[config.mk]
export PLATFORM = asap7
export DESIGN_NAME = sync_fifo
export DESIGN_NICKNAME = d
export VERILOG_FILES = /design/src/rtl/sync_fifo_pkg.sv /design/src/rtl/sync_fifo_mem.sv /design/src/rtl/sync_fifo.sv
export SDC_FILE = /design/constraint.sdc
export NUM_CORES = 1
export LEC_CHECK = 0
export BUFFER_PORTS_ARGS = -buffer_cell BUFx4_ASAP7_75t_R
export CORE_MARGIN = 1
export CORE_UTILIZATION = 30
export CORNER = BC
export DETAILED_ROUTE_END_ITERATION = 10
export PLACE_DENSITY = 0.56
export SYNTH_ARGS = -nofsm -noshare
export SYNTH_HDL_FRONTEND = slang
export SYNTH_SLANG_ARGS = --single-unit
[constraint.sdc]
# times in ps, capacitances in fF
create_clock -name clk -period 640 [get_ports clk]
set_input_delay 0 -clock clk [delete_from_list [all_inputs] [get_ports clk]]
set_output_delay 0 -clock clk [all_outputs]
set_load 5 [all_outputs]
[src/rtl/sync_fifo_pkg.sv]
// Shared helpers for sync_fifo: pointer sizing, parameter legality and reset values.
package sync_fifo_pkg;

   localparam logic RST_EMPTY        = 1'b1;
   localparam logic RST_FULL         = 1'b0;
   localparam logic RST_RD_VALID     = 1'b0;
   localparam logic RST_ERR_FLAG     = 1'b0;

   // Pointers carry one extra wrap bit so full and empty are distinguishable.
   function automatic int ptr_width(input int depth);
      return $clog2(depth) + 1;
   endfunction

   function automatic bit is_pow2(input int value);
      return (value > 0) && ((value & (value - 1)) == 0);
   endfunction

   function automatic bit params_ok(input int depth, input int add_w,
                                    input int afull, input int aempty);
      return is_pow2(depth) && (depth >= 4) && (add_w == $clog2(depth)) &&
             (afull >= 1) && (afull <= depth) &&
             (aempty >= 0) && (aempty <= depth - 1);
   endfunction

endpackage

[src/rtl/sync_fifo_mem.sv]
// Dual-port storage for sync_fifo: synchronous write, combinational read; contents are never reset.
module sync_fifo_mem #(
   parameter int DATA_WIDTH = 8,
   parameter int MEM_DEPTH  = 16,
   parameter int ADD_WIDTH  = $clog2(MEM_DEPTH)
) (
   input  logic                  clk,
   input  logic                  we,
   input  logic [ADD_WIDTH-1:0]  waddr,
   input  logic [DATA_WIDTH-1:0] wdata,
   input  logic [ADD_WIDTH-1:0]  raddr,
   output logic [DATA_WIDTH-1:0] rdata
);

   logic [DATA_WIDTH-1:0] mem [MEM_DEPTH];

   always_ff @(posedge clk) begin
      if (we) mem[waddr] <= wdata;
   end

   assign rdata = mem[raddr];

endmodule

[src/rtl/sync_fifo.sv]
// Single-clock FIFO with level, almost flags and sticky errors.
// Define SYNC_FIFO_FWFT_EN for first-word-fall-through reads; default is a registered read port.
module sync_fifo
   import sync_fifo_pkg::*;
#(
   parameter int DATA_WIDTH    = 8,
   parameter int MEM_DEPTH     = 16,
   parameter int ADD_WIDTH     = $clog2(MEM_DEPTH),
   parameter int AFULL_THRESH  = MEM_DEPTH - 2,
   parameter int AEMPTY_THRESH = 2
) (
   input  logic                  clk,
   input  logic                  rst,
   input  logic [DATA_WIDTH-1:0] wr_data,
   input  logic                  wr_inc,
   input  logic                  rd_inc,
   input  logic                  err_clr,
   output logic [DATA_WIDTH-1:0] rd_data,
   output logic                  rd_valid,
   output logic                  full,
   output logic                  empty,
   output logic                  almost_full,
   output logic                  almost_empty,
   output logic [ADD_WIDTH:0]    level,
   output logic                  overflow,
   output logic                  underflow
);

   localparam int PTR_W = ADD_WIDTH + 1;
   localparam logic [ADD_WIDTH:0] AF_LVL = PTR_W'(AFULL_THRESH);
   localparam logic [ADD_WIDTH:0] AE_LVL = PTR_W'(AEMPTY_THRESH);

   if (!params_ok(MEM_DEPTH, ADD_WIDTH, AFULL_THRESH, AEMPTY_THRESH) ||
       ptr_width(MEM_DEPTH) != PTR_W) begin : g_bad_params
      $error("sync_fifo: illegal depth, address width or threshold parameters");
   end

   logic [ADD_WIDTH:0]    wr_ptr;
   logic [ADD_WIDTH:0]    rd_ptr;
   logic [DATA_WIDTH-1:0] mem_rdata;
   logic                  wr_acc;
   logic                  rd_acc;

   // Handshake: wr_inc/rd_inc are requests; a request is accepted on the edge
   // where it is high and the FIFO is not full (write) / not empty (read).
   // No pass-through: a full FIFO refuses writes even while a read drains it.
   assign wr_acc = wr_inc && !full;
   assign rd_acc = rd_inc && !empty;

   assign full  = (wr_ptr[ADD_WIDTH] != rd_ptr[ADD_WIDTH]) &&
                  (wr_ptr[ADD_WIDTH-1:0] == rd_ptr[ADD_WIDTH-1:0]);
   assign empty = (wr_ptr == rd_ptr);
   assign level = wr_ptr - rd_ptr;
   assign almost_full  = (level >= AF_LVL);
   assign almost_empty = (level <= AE_LVL);

   sync_fifo_mem #(
      .DATA_WIDTH (DATA_WIDTH),
      .MEM_DEPTH  (MEM_DEPTH),
      .ADD_WIDTH  (ADD_WIDTH)
   ) u_mem (
      .clk   (clk),
      .we    (wr_acc && !rst),
      .waddr (wr_ptr[ADD_WIDTH-1:0]),
      .wdata (wr_data),
      .raddr (rd_ptr[ADD_WIDTH-1:0]),
      .rdata (mem_rdata)
   );

   always_ff @(posedge clk) begin
      if (rst) begin
         wr_ptr    <= '0;
         rd_ptr    <= '0;
         overflow  <= RST_ERR_FLAG;
         underflow <= RST_ERR_FLAG;
      end else begin
         if (wr_acc) wr_ptr <= wr_ptr + 1'b1;
         if (rd_acc) rd_ptr <= rd_ptr + 1'b1;
         // A fresh rejection wins over a coincident clear.
         if (wr_inc && full)  overflow  <= 1'b1;
         else if (err_clr)    overflow  <= 1'b0;
         if (rd_inc && empty) underflow <= 1'b1;
         else if (err_clr)    underflow <= 1'b0;
      end
   end

`ifdef SYNC_FIFO_FWFT_EN
   assign rd_data  = mem_rdata;
   assign rd_valid = !empty;
`else
   always_ff @(posedge clk) begin
      if (rst) begin
         rd_data  <= '0;
         rd_valid <= RST_RD_VALID;
      end else begin
         rd_valid <= rd_acc;
         if (rd_acc) rd_data <= mem_rdata;
      end
   end
`endif

endmodule

==> out/qor.txt, run 1 <==
Skew final = 5.168 ps
Fmax = 2563 MHz
Yosys cell types = 38
Antenna diodes = 0
Mapped Nets = 849
Share of layout cells above drive strength 1 = 28.34%
Status = completed
Most frequent cells after synthesis = DFFHQNx1 (149), AO21x1 (105), INVx1 (94)
Rel. slew slack = 35.47%
YS warnings = 1
Seq/Total Area, Yosys = 40.81%
Crit-path max FO = 37
Simple-Gate Fraction of Synth Area = 23.09%
Number of remaining DRC errors = 0
Leak pwr = 0.07625 µW
Drt first pass iters = 4
Core area = 350.1 µm²
Xor and xnor area share after synthesis = 2.163%
Max clock buf depth = 2
Post-route setup slack = 249.9 ps
Fin area = 115.2 µm²
Syn-to-layout area delta = 8.202%
Vias = 7199
Hold/Removal Path Class = input port to flop
Fraction of the mapped netlist area in adder cells = 0.6299%
Biggest area consumer among synthesized cells = DFFHQNx1
Final count of negative-setup-slack endpoints = 0
Gate count after technology mapping = 834
H-Tree Depth = 4
Gpl congestion = 0.5596
Total congestion overflow = 0
Post-Route WL = 2.328 mm
Required time worst endpoint = 693 ps
Clk slew on worst S/H paths = 14 ps
Slowest stage delay, CP = 91 ps
Cells along the critical path = XOR2x1 -> OR5x2 -> AND4x1 -> NAND2x1 -> AO21x1
Starting Density = 30.41%
Cts bufs inserted = 17
Final worst-path cycle share = 60.96%
Unrepaired setup endpoints after global routing = false
FF+latch count, synth = 149
Placed Area = 107.0 µm²
Largest cells by area after synthesis = DFFHQNx1 (41%), AO21x1 (8.6%), NAND2x1 (6.6%), OA211x2 (6.4%), AND3x1 (5.5%)
Post-CTS setup buffers = 0
Count of input and output buffers = 32
Via count of the first global-routing pass = 6180
Compound-Gate Fraction of Synth Area = 22.66%
Ratio of total power to cell area = 9502 nW/µm²
Via/cell ratio = 7.206
Setup TNS = 0 ps
Worst-skew pair later-pin latency = 64 ps
Die X-Extent = 20.84 µm
CP Class = flop to flop
Count leader, synth = DFFHQNx1
VDD IR-drop max = 2744 µV
Min Tclk post-route = 390.1 ps
Detail Route Antenna Nets = 0
Async set-or-reset flop fraction in the synthesized netlist = 0%
Cts repair resizes = 0
Crit path capture type = flop
CTS root buf = BUFx4
Largest family of logic cells by synthesized area = simple AND/OR/NAND/NOR gates
Yosys top cell area share = 40.81%
Die Span Y = 20.84 µm
Place WS = 259.0 ps
First-pass GRT wire length = 3.492 mm
Total GRT Usage = 6.522%
CTS tree = done
Die ar. = 434.3 µm²
Arr. time, crit path = 444 ps
Max-cap viol count = 0
Iter 0 DRT Violations = 218
Post-Syn Area = 106.5 µm²
Ports = 33
Top_reg_cell synth = DFFHQNx1
Fin. Hold Viols = 0
Slew Viols, Final = 0
DR WL/cell = 2.330 µm
Hold buffer count at CTS = 29
Largest net degree at the start of global routing = 61
Nets = 863
Type of origin of the critical path = flop
Worst path slowest cell = DFFHQNx1
Hpwl dp = 1.483 mm
Synth Area per Inst = 0.1277 µm²
CTS Sinks = 149
Worst slew pin tran = 206.5 ps
Rows = 69
[path summary, 6_finish.rpt]
path	start	end	slack [ps]	depth (start not counted)
hold reg to reg	u_mem.mem[6][3]	u_mem.mem[6][3]	35	1
hold / removal	wr_data[7]	u_mem.mem[12][7]	2	4
setup reg to reg	rd_ptr[2]	u_mem.mem[15][6]	250	5
setup / recovery	rd_ptr[2]	u_mem.mem[15][6]	250	5
[state kept, by name, summed over array words and instances (netlist names)]
register / cells
wr_ptr: 5
rd_data: 8
underflow: 1
rd_valid: 1
u_mem.mem: 128
rd_ptr: 5
overflow: 1
[cell type report]
type,instances,area [µm²]
Clock buffer,22,4.913
Clock inverter,10,1.152
Fill cell,1594,234.9
Inverter,96,4.243
Multi-Input combinational cell,519,51.69
Sequential cell,149,43.46
Tap cell,138,4.024
Timing Repair Buffer,65,5.730
[per-stage QoR]
step / util [%] / hold WS (ps) / cells / power, µW
2_1_floorplan: - / 8.474 / 834 / 671.4
3_3_place_gp: 30.57 / 27.55 / 938 / 716.5
3_5_place_dp: 30.57 / 27.44 / 938 / 716.4
4_1_cts: 32.91 / 0.4107 / 999 / 1099
5_1_grt: 32.91 / 0.3287 / 999 / 1122
6_report: 32.91 / 1.945 / 999 / 1095
[critical path: cells and delay by family (launching register included)]
kind | cells | cell delay, ps
simple gates | 3 | 205
flops | 1 | 91
xor+xnor | 1 | 38
compound gates | 1 | 22
[cells in the final DEF, fill, tap and decap left out, types with 3 or more instances in the layout]
| cell | instances |
|---|---|
| OA211x2 | 58 |
| AND4x1 | 6 |
| AO22x1 | 3 |
| BUFx4 | 33 |
| BUFx2 | 29 |
| BUFx10 | 16 |
| AO32x1 | 6 |
| OA33x2 | 4 |
| BUFx3 | 4 |
| OAI21x1 | 12 |
| DFFHQNx1 | 148 |
| AND5x2 | 3 |
| AO21x2 | 30 |
| OR3x1 | 20 |
| OA21x2 | 8 |
| AND3x1 | 67 |
| NOR2x1 | 58 |
| INVx5 | 3 |
| BUFx24 | 3 |
| INVx3 | 5 |
| NAND2x1 | 80 |
| AND2x2 | 24 |
| AOI221x1 | 6 |
| INVx1 | 94 |
| XNOR2x2 | 9 |
| AO21x1 | 105 |
| XOR2x1 | 3 |
[power breakdown]
part           internal (µW)  leakage (µW)  total, µW  switching (µW)
clock                    228       0.00548        385             157
sequential               413        0.0222        441            28.8
combinational            141        0.0486        268             128
total                    781        0.0762       1090             313
[logic make-up (layout without fill, tap and decap cells)]
family / Yosys count / in the layout
buffers and inverters: 166 / 193
AND/OR/NAND/NOR: 269 / 269
flip-flops: 149 / 149
AO/OA/AOI/OAI: 232 / 232
XOR/XNOR: 14 / 14
adder cells (fa/ha/maj): 4 / 4
[metal layers]
| layer | up-vias | routed length, µm | part of all wire [%] | global-route usage [%] |
|---|---|---|---|---|
| M7 | - | 0 | 0 | 0 |
| M6 | 0 | 0 | 0 | 0 |
| M5 | 0 | 30 | 1.3 | 1.265 |
| M4 | 30 | 164 | 7.0 | 1.520 |
| M3 | 319 | 1123 | 48 | 12.74 |
| M2 | 4029 | 1009 | 43 | 16.17 |
| M1 | 2821 | - | - | - |
Power figures use the tool's default switching activity.
==> run 2, diff against run 1 <==
- clock period: 640 -> 360 ps (I/O delays scaled with it)
==> out/qor.txt, run 2 (synthesized netlist as in run 1, its figures left out) <==
Status = completed
Required time worst endpoint = 360 ps
Fin. Hold Viols = 0
CTS root buf = BUFx4
First-pass GRT wire length = 3.528 mm
Placed Area = 107.7 µm²
Type of origin of the critical path = flop
H-Tree Depth = 4
Most common cell after layout, fill and taps aside = DFFHQNx1
Largest regs = u_mem.mem x128, rd_data x8
Fin area = 116.9 µm²
Die X-Extent = 20.84 µm
Clk slew on worst S/H paths = 13 ps
Hold/Removal Path Class = input port to flop
Skew final = 3.967 ps
Antenna diodes = 0
Die Span Y = 20.84 µm
Min Tclk post-route = 333.9 ps
Slew Viols, Final = 0
Gpl congestion = 0.5643
Drt first pass iters = 4
R2R Path Start = wr_ptr[1]
Cts bufs inserted = 17
Vias = 7192
Rel. slew slack = 48.24%
Leak pwr = 0.07876 µW
Crit path capture type = output pin
CTS Sinks = 149
Fmax = 2995 MHz
Count of input and output buffers = 32
Starting Density = 30.41%
Number of remaining DRC errors = 0
Max reg flops = 128
Worst-skew pair later-pin latency = 63 ps
CP Class = flop to output pin
Reg2reg end = u_mem.mem[3][5]
Setup TNS = 0 ps
Hold EP = u_mem.mem[12][3]
Detail Route Antenna Nets = 0
Nets = 871
Hpwl dp = 1.509 mm
FF/Latch Area = 43.46 µm²
Fillers = 1575
Top reg by flops = u_mem.mem
CP Launch Point = rd_ptr[0]
Ratio of total power to cell area = 17420 nW/µm²
Hold depth = 4
Rows = 69
Max-cap viol count = 0
Unrepaired setup endpoints after global routing = false
Syn-to-layout area delta = 9.831%
Most frequent cells in the layout = DFFHQNx1 (148), AO21x1 (105), INVx1 (93), NAND2x1 (80), AND3x1 (67)
Die ar. = 434.3 µm²
Ports = 33
Post-Route WL = 2.349 mm
Multi-input logic area = 51.69 µm²
Total GRT Usage = 6.603%
Worst reg-to-reg path cell count = 6
Share of layout cells above drive strength 1 = 29.11%
Largest net degree at the start of global routing = 83
Hold path startpoint = wr_data[3]
Worst slew pin tran = 165.6 ps
Via count of the first global-routing pass = 6321
Via/cell ratio = 7.142
Max clock buf depth = 2
DR WL/cell = 2.333 µm
Iter 0 DRT Violations = 137
Core area = 350.1 µm²
CTS tree = done
R2r setup slk = 74 ps
Final count of negative-setup-slack endpoints = 0
Total congestion overflow = 0
Final worst-path cycle share = 92.76%
Arr. time, crit path = 334 ps
Crit-path max FO = 82
VDD IR-drop max = 3777 µV
run 2: cell types whose count changed in the layout (fill, tap and decap cells not counted), sizes merged:
cell	previous run	this run
CKINVDC	1	0
INV	105	101
BUF	87	100
run 2: area by class of cell:
type	instances	share of cell area, %
clock inverter	5	0.3616
tap	138	3.441
sequential	149	37.17
timing repair buffer	73	5.847
multi-input combinational	519	44.20
clock buffer	27	5.311
inverter	96	3.678
run 2: worst max-delay path by stage:
stage / to / slack [ps] / depth (start not counted)
floorplan: almost_empty / 82 / 7
global placement: almost_full / 58 / 10
detailed placement: almost_full / 58 / 10
CTS: almost_full / 1 / 10
global route: almost_empty / 8 / 10
finish: almost_full / 26 / 10
run 2: layer usage:
layer / share of wire (%) / GRT usage (%) / routed length (µm) / vias to the layer above
M2: 41 / 15.45 / 972 / 3998
M4: 7.5 / 1.466 / 176 / 30
M6: 0 / 0 / 0 / 0
M5: 1.3 / 1.415 / 31 / 0
M3: 50 / 13.63 / 1168 / 327
M1: - / - / - / 2837
M7: 0 / 0 / 0 / -
run 2: timing repair:
action,CTS,global route
hold buffers,29,0
gates resized for setup,3,8
setup endpoints to repair,1,3
hold endpoints to repair,145,0
pin swaps,1,2
setup buffers,0,2
run 2: critical path, cell delays in order (launching register included):
cell and delay [ps]:
DFFHQNx2 46, BUFx12f 20, INVx5 9, BUFx12f 17, AND2x2 20, FAx1 30, MAJx2 25, MAJx2 17
XNOR2x2 28, OR2x2 17, BUFx4 21
run 2: stage by stage:
step	utilization (%)	hold slack (ps)	power (µW)	cells	worst slack, ps
after floorplan	-	8.474	1193	834	81.66
after global placement	30.76	27.92	1278	944	58.39
after detailed placement	30.76	27.74	1278	944	57.57
after CTS	33.28	0.2695	2034	1005	1.373
after global routing	33.40	1.003	2087	1007	8.084
final	33.40	1.636	2037	1007	26.06
run 2: where the power goes:
group          total, µW  switching (µW)  internal [µW]
Sequential           774            40.6            734
Clock                759             263            497
Combinational        504             243            260
==> run 3, diff against run 2 <==
- BUFFER_PORTS_ARGS: -buffer_cell BUFx4_ASAP7_75t_R -> -buffer_cell BUFx2_ASAP7_75t_R
- clock period: 360 -> 310 ps (I/O delays scaled with it)
==> out/qor.txt, run 3 (synthesized netlist as in run 1, its figures left out) <==
Status = completed
Total congestion overflow = 0
Ports = 33
Required time worst endpoint = 310 ps
CTS root buf = BUFx4
Max clock buf depth = 2
Total GRT Usage = 7.009%
Hold depth = 5
Starting Density = 30.41%
Unrepaired setup endpoints after global routing = false
Final count of negative-setup-slack endpoints = 0
Min Tclk post-route = 296.4 ps
Fin. Hold Viols = 0
Cells along the critical path = BUFx16f -> INVx1 -> AND2x2 -> FAx1 -> FAx1 -> INVx1 -> AND3x1 -> OR2x2 -> BUFx2
Leak pwr = 0.08042 µW
Placed Area = 107.6 µm²
Post-Route WL = 2.510 mm
Place WS = 44.10 ps
Via/cell ratio = 7.224
Rows = 69
Max reg flops = 128
Most frequent cells in the layout = DFFHQNx1 (148), AO21x1 (105), INVx1 (93), BUFx2 (81), NAND2x1 (80)
CP Class = flop to output pin
Detail Route Antenna Nets = 0
Iter 0 DRT Violations = 198
Number of remaining DRC errors = 0
Vias = 7506
Count of input and output buffers = 32
Fin area = 118.4 µm²
Hold Slack = 1.948 ps
Type of origin of the critical path = flop
Ratio of total power to cell area = 19820 nW/µm²
DR WL/cell = 2.416 µm
CTS tree = done
Nets = 904
Top reg by flops = u_mem.mem
Worst reg-to-reg path cell count = 8
Worst slew pin tran = 152.2 ps
Via count of the first global-routing pass = 6549
Largest regs = u_mem.mem x128, rd_data x8
Post-route setup slack = 13.59 ps
Die X-Extent = 20.84 µm
Hpwl dp = 1.568 mm
Worst-skew pair later-pin latency = 64 ps
Gpl congestion = 0.5632
VDD IR-drop max = 5248 µV
Hold/Removal Path Class = input port to flop
Worst path slowest cell = DFFHQNx2
Slowest stage delay, CP = 47 ps
Tot Pwr = 2347 µW
Fmax = 3374 MHz
Clk slew on worst S/H paths = 13 ps
Max-cap viol count = 0
First-pass GRT wire length = 3.728 mm
Antenna diodes = 0
Final worst-path cycle share = 95.61%
Core area = 350.1 µm²
Crit-path max FO = 21
Syn-to-layout area delta = 11.20%
Most common cell after layout, fill and taps aside = DFFHQNx1
Die Span Y = 20.84 µm
Crit path capture type = output pin
Share of layout cells above drive strength 1 = 31.63%
Drt first pass iters = 4
CTS Sinks = 149
H-Tree Depth = 4
Setup TNS = 0 ps
Cts bufs inserted = 17
Die ar. = 434.3 µm²
Slew Viols, Final = 0
Largest net degree at the start of global routing = 60
Rel. slew slack = 52.45%
Arr. time, crit path = 296 ps
Skew final = 4.874 ps
==> run 3: cell count changes in the layout (fill, tap and decap cells not counted), sizes merged <==
cell	previous run	this run
BUF	100	131
INV	101	102
==> run 3: layout make-up <==
type | instances | area (µm²)
tap | 138 | 4.024
clock inverter | 6 | 0.5103
sequential | 149 | 43.46
clock buffer | 25 | 5.817
timing repair buffer | 106 | 8.646
fill | 1580 | 231.7
multi-input combinational | 519 | 51.69
inverter | 96 | 4.257
==> run 3: repair_timing <==
action                                  CTS  global route
pin swaps                                 2             2
resized for setup                         5             1
setup buffers                             1             3
endpoints found under the hold margin   149             1
hold buffers                             48             1
gates cloned                              1             1
endpoints found under the setup margin    2             1
==> run 3: worst paths after layout <==
check                   from               to  slack (ps)
max reg2reg        rd_ptr[0]  u_mem.mem[1][4]          24
min                   wr_inc        wr_ptr[0]           2
min reg2reg  u_mem.mem[6][3]  u_mem.mem[6][3]          35
max                rd_ptr[0]      almost_full          14
==> run 3: metal layers <==
metal / global-route usage (%) / vias to the layer above / routed length [µm]
M7: 0 / - / 0
M6: 0 / 0 / 0
M5: 1.453 / 0 / 40
M4: 1.619 / 39 / 201
M3: 14.12 / 395 / 1238
M2: 16.79 / 4170 / 1030
M1: - / 2902 / -
==> run 3: power breakdown <==
group          internal (µW)  leakage, µW  switching (µW)
logic                    301       0.0522             292
registers                852       0.0222            45.8
clock network            546      0.00604             310
==> run 3: critical path, delay by kind of cell (launching register included) <==
kind,cells,cell delay (ps)
buffers and inverters,4,63
adders and majority gates,2,71
and+or+nand+nor,3,51
DFF,1,47
==> run 3: metrics by stage <==
step	std cells	util (%)
after floorplan	834	-
after global placement	953	30.73
after detailed placement	953	30.73
after CTS	1034	33.67
after global routing	1039	33.82
final	1039	33.82
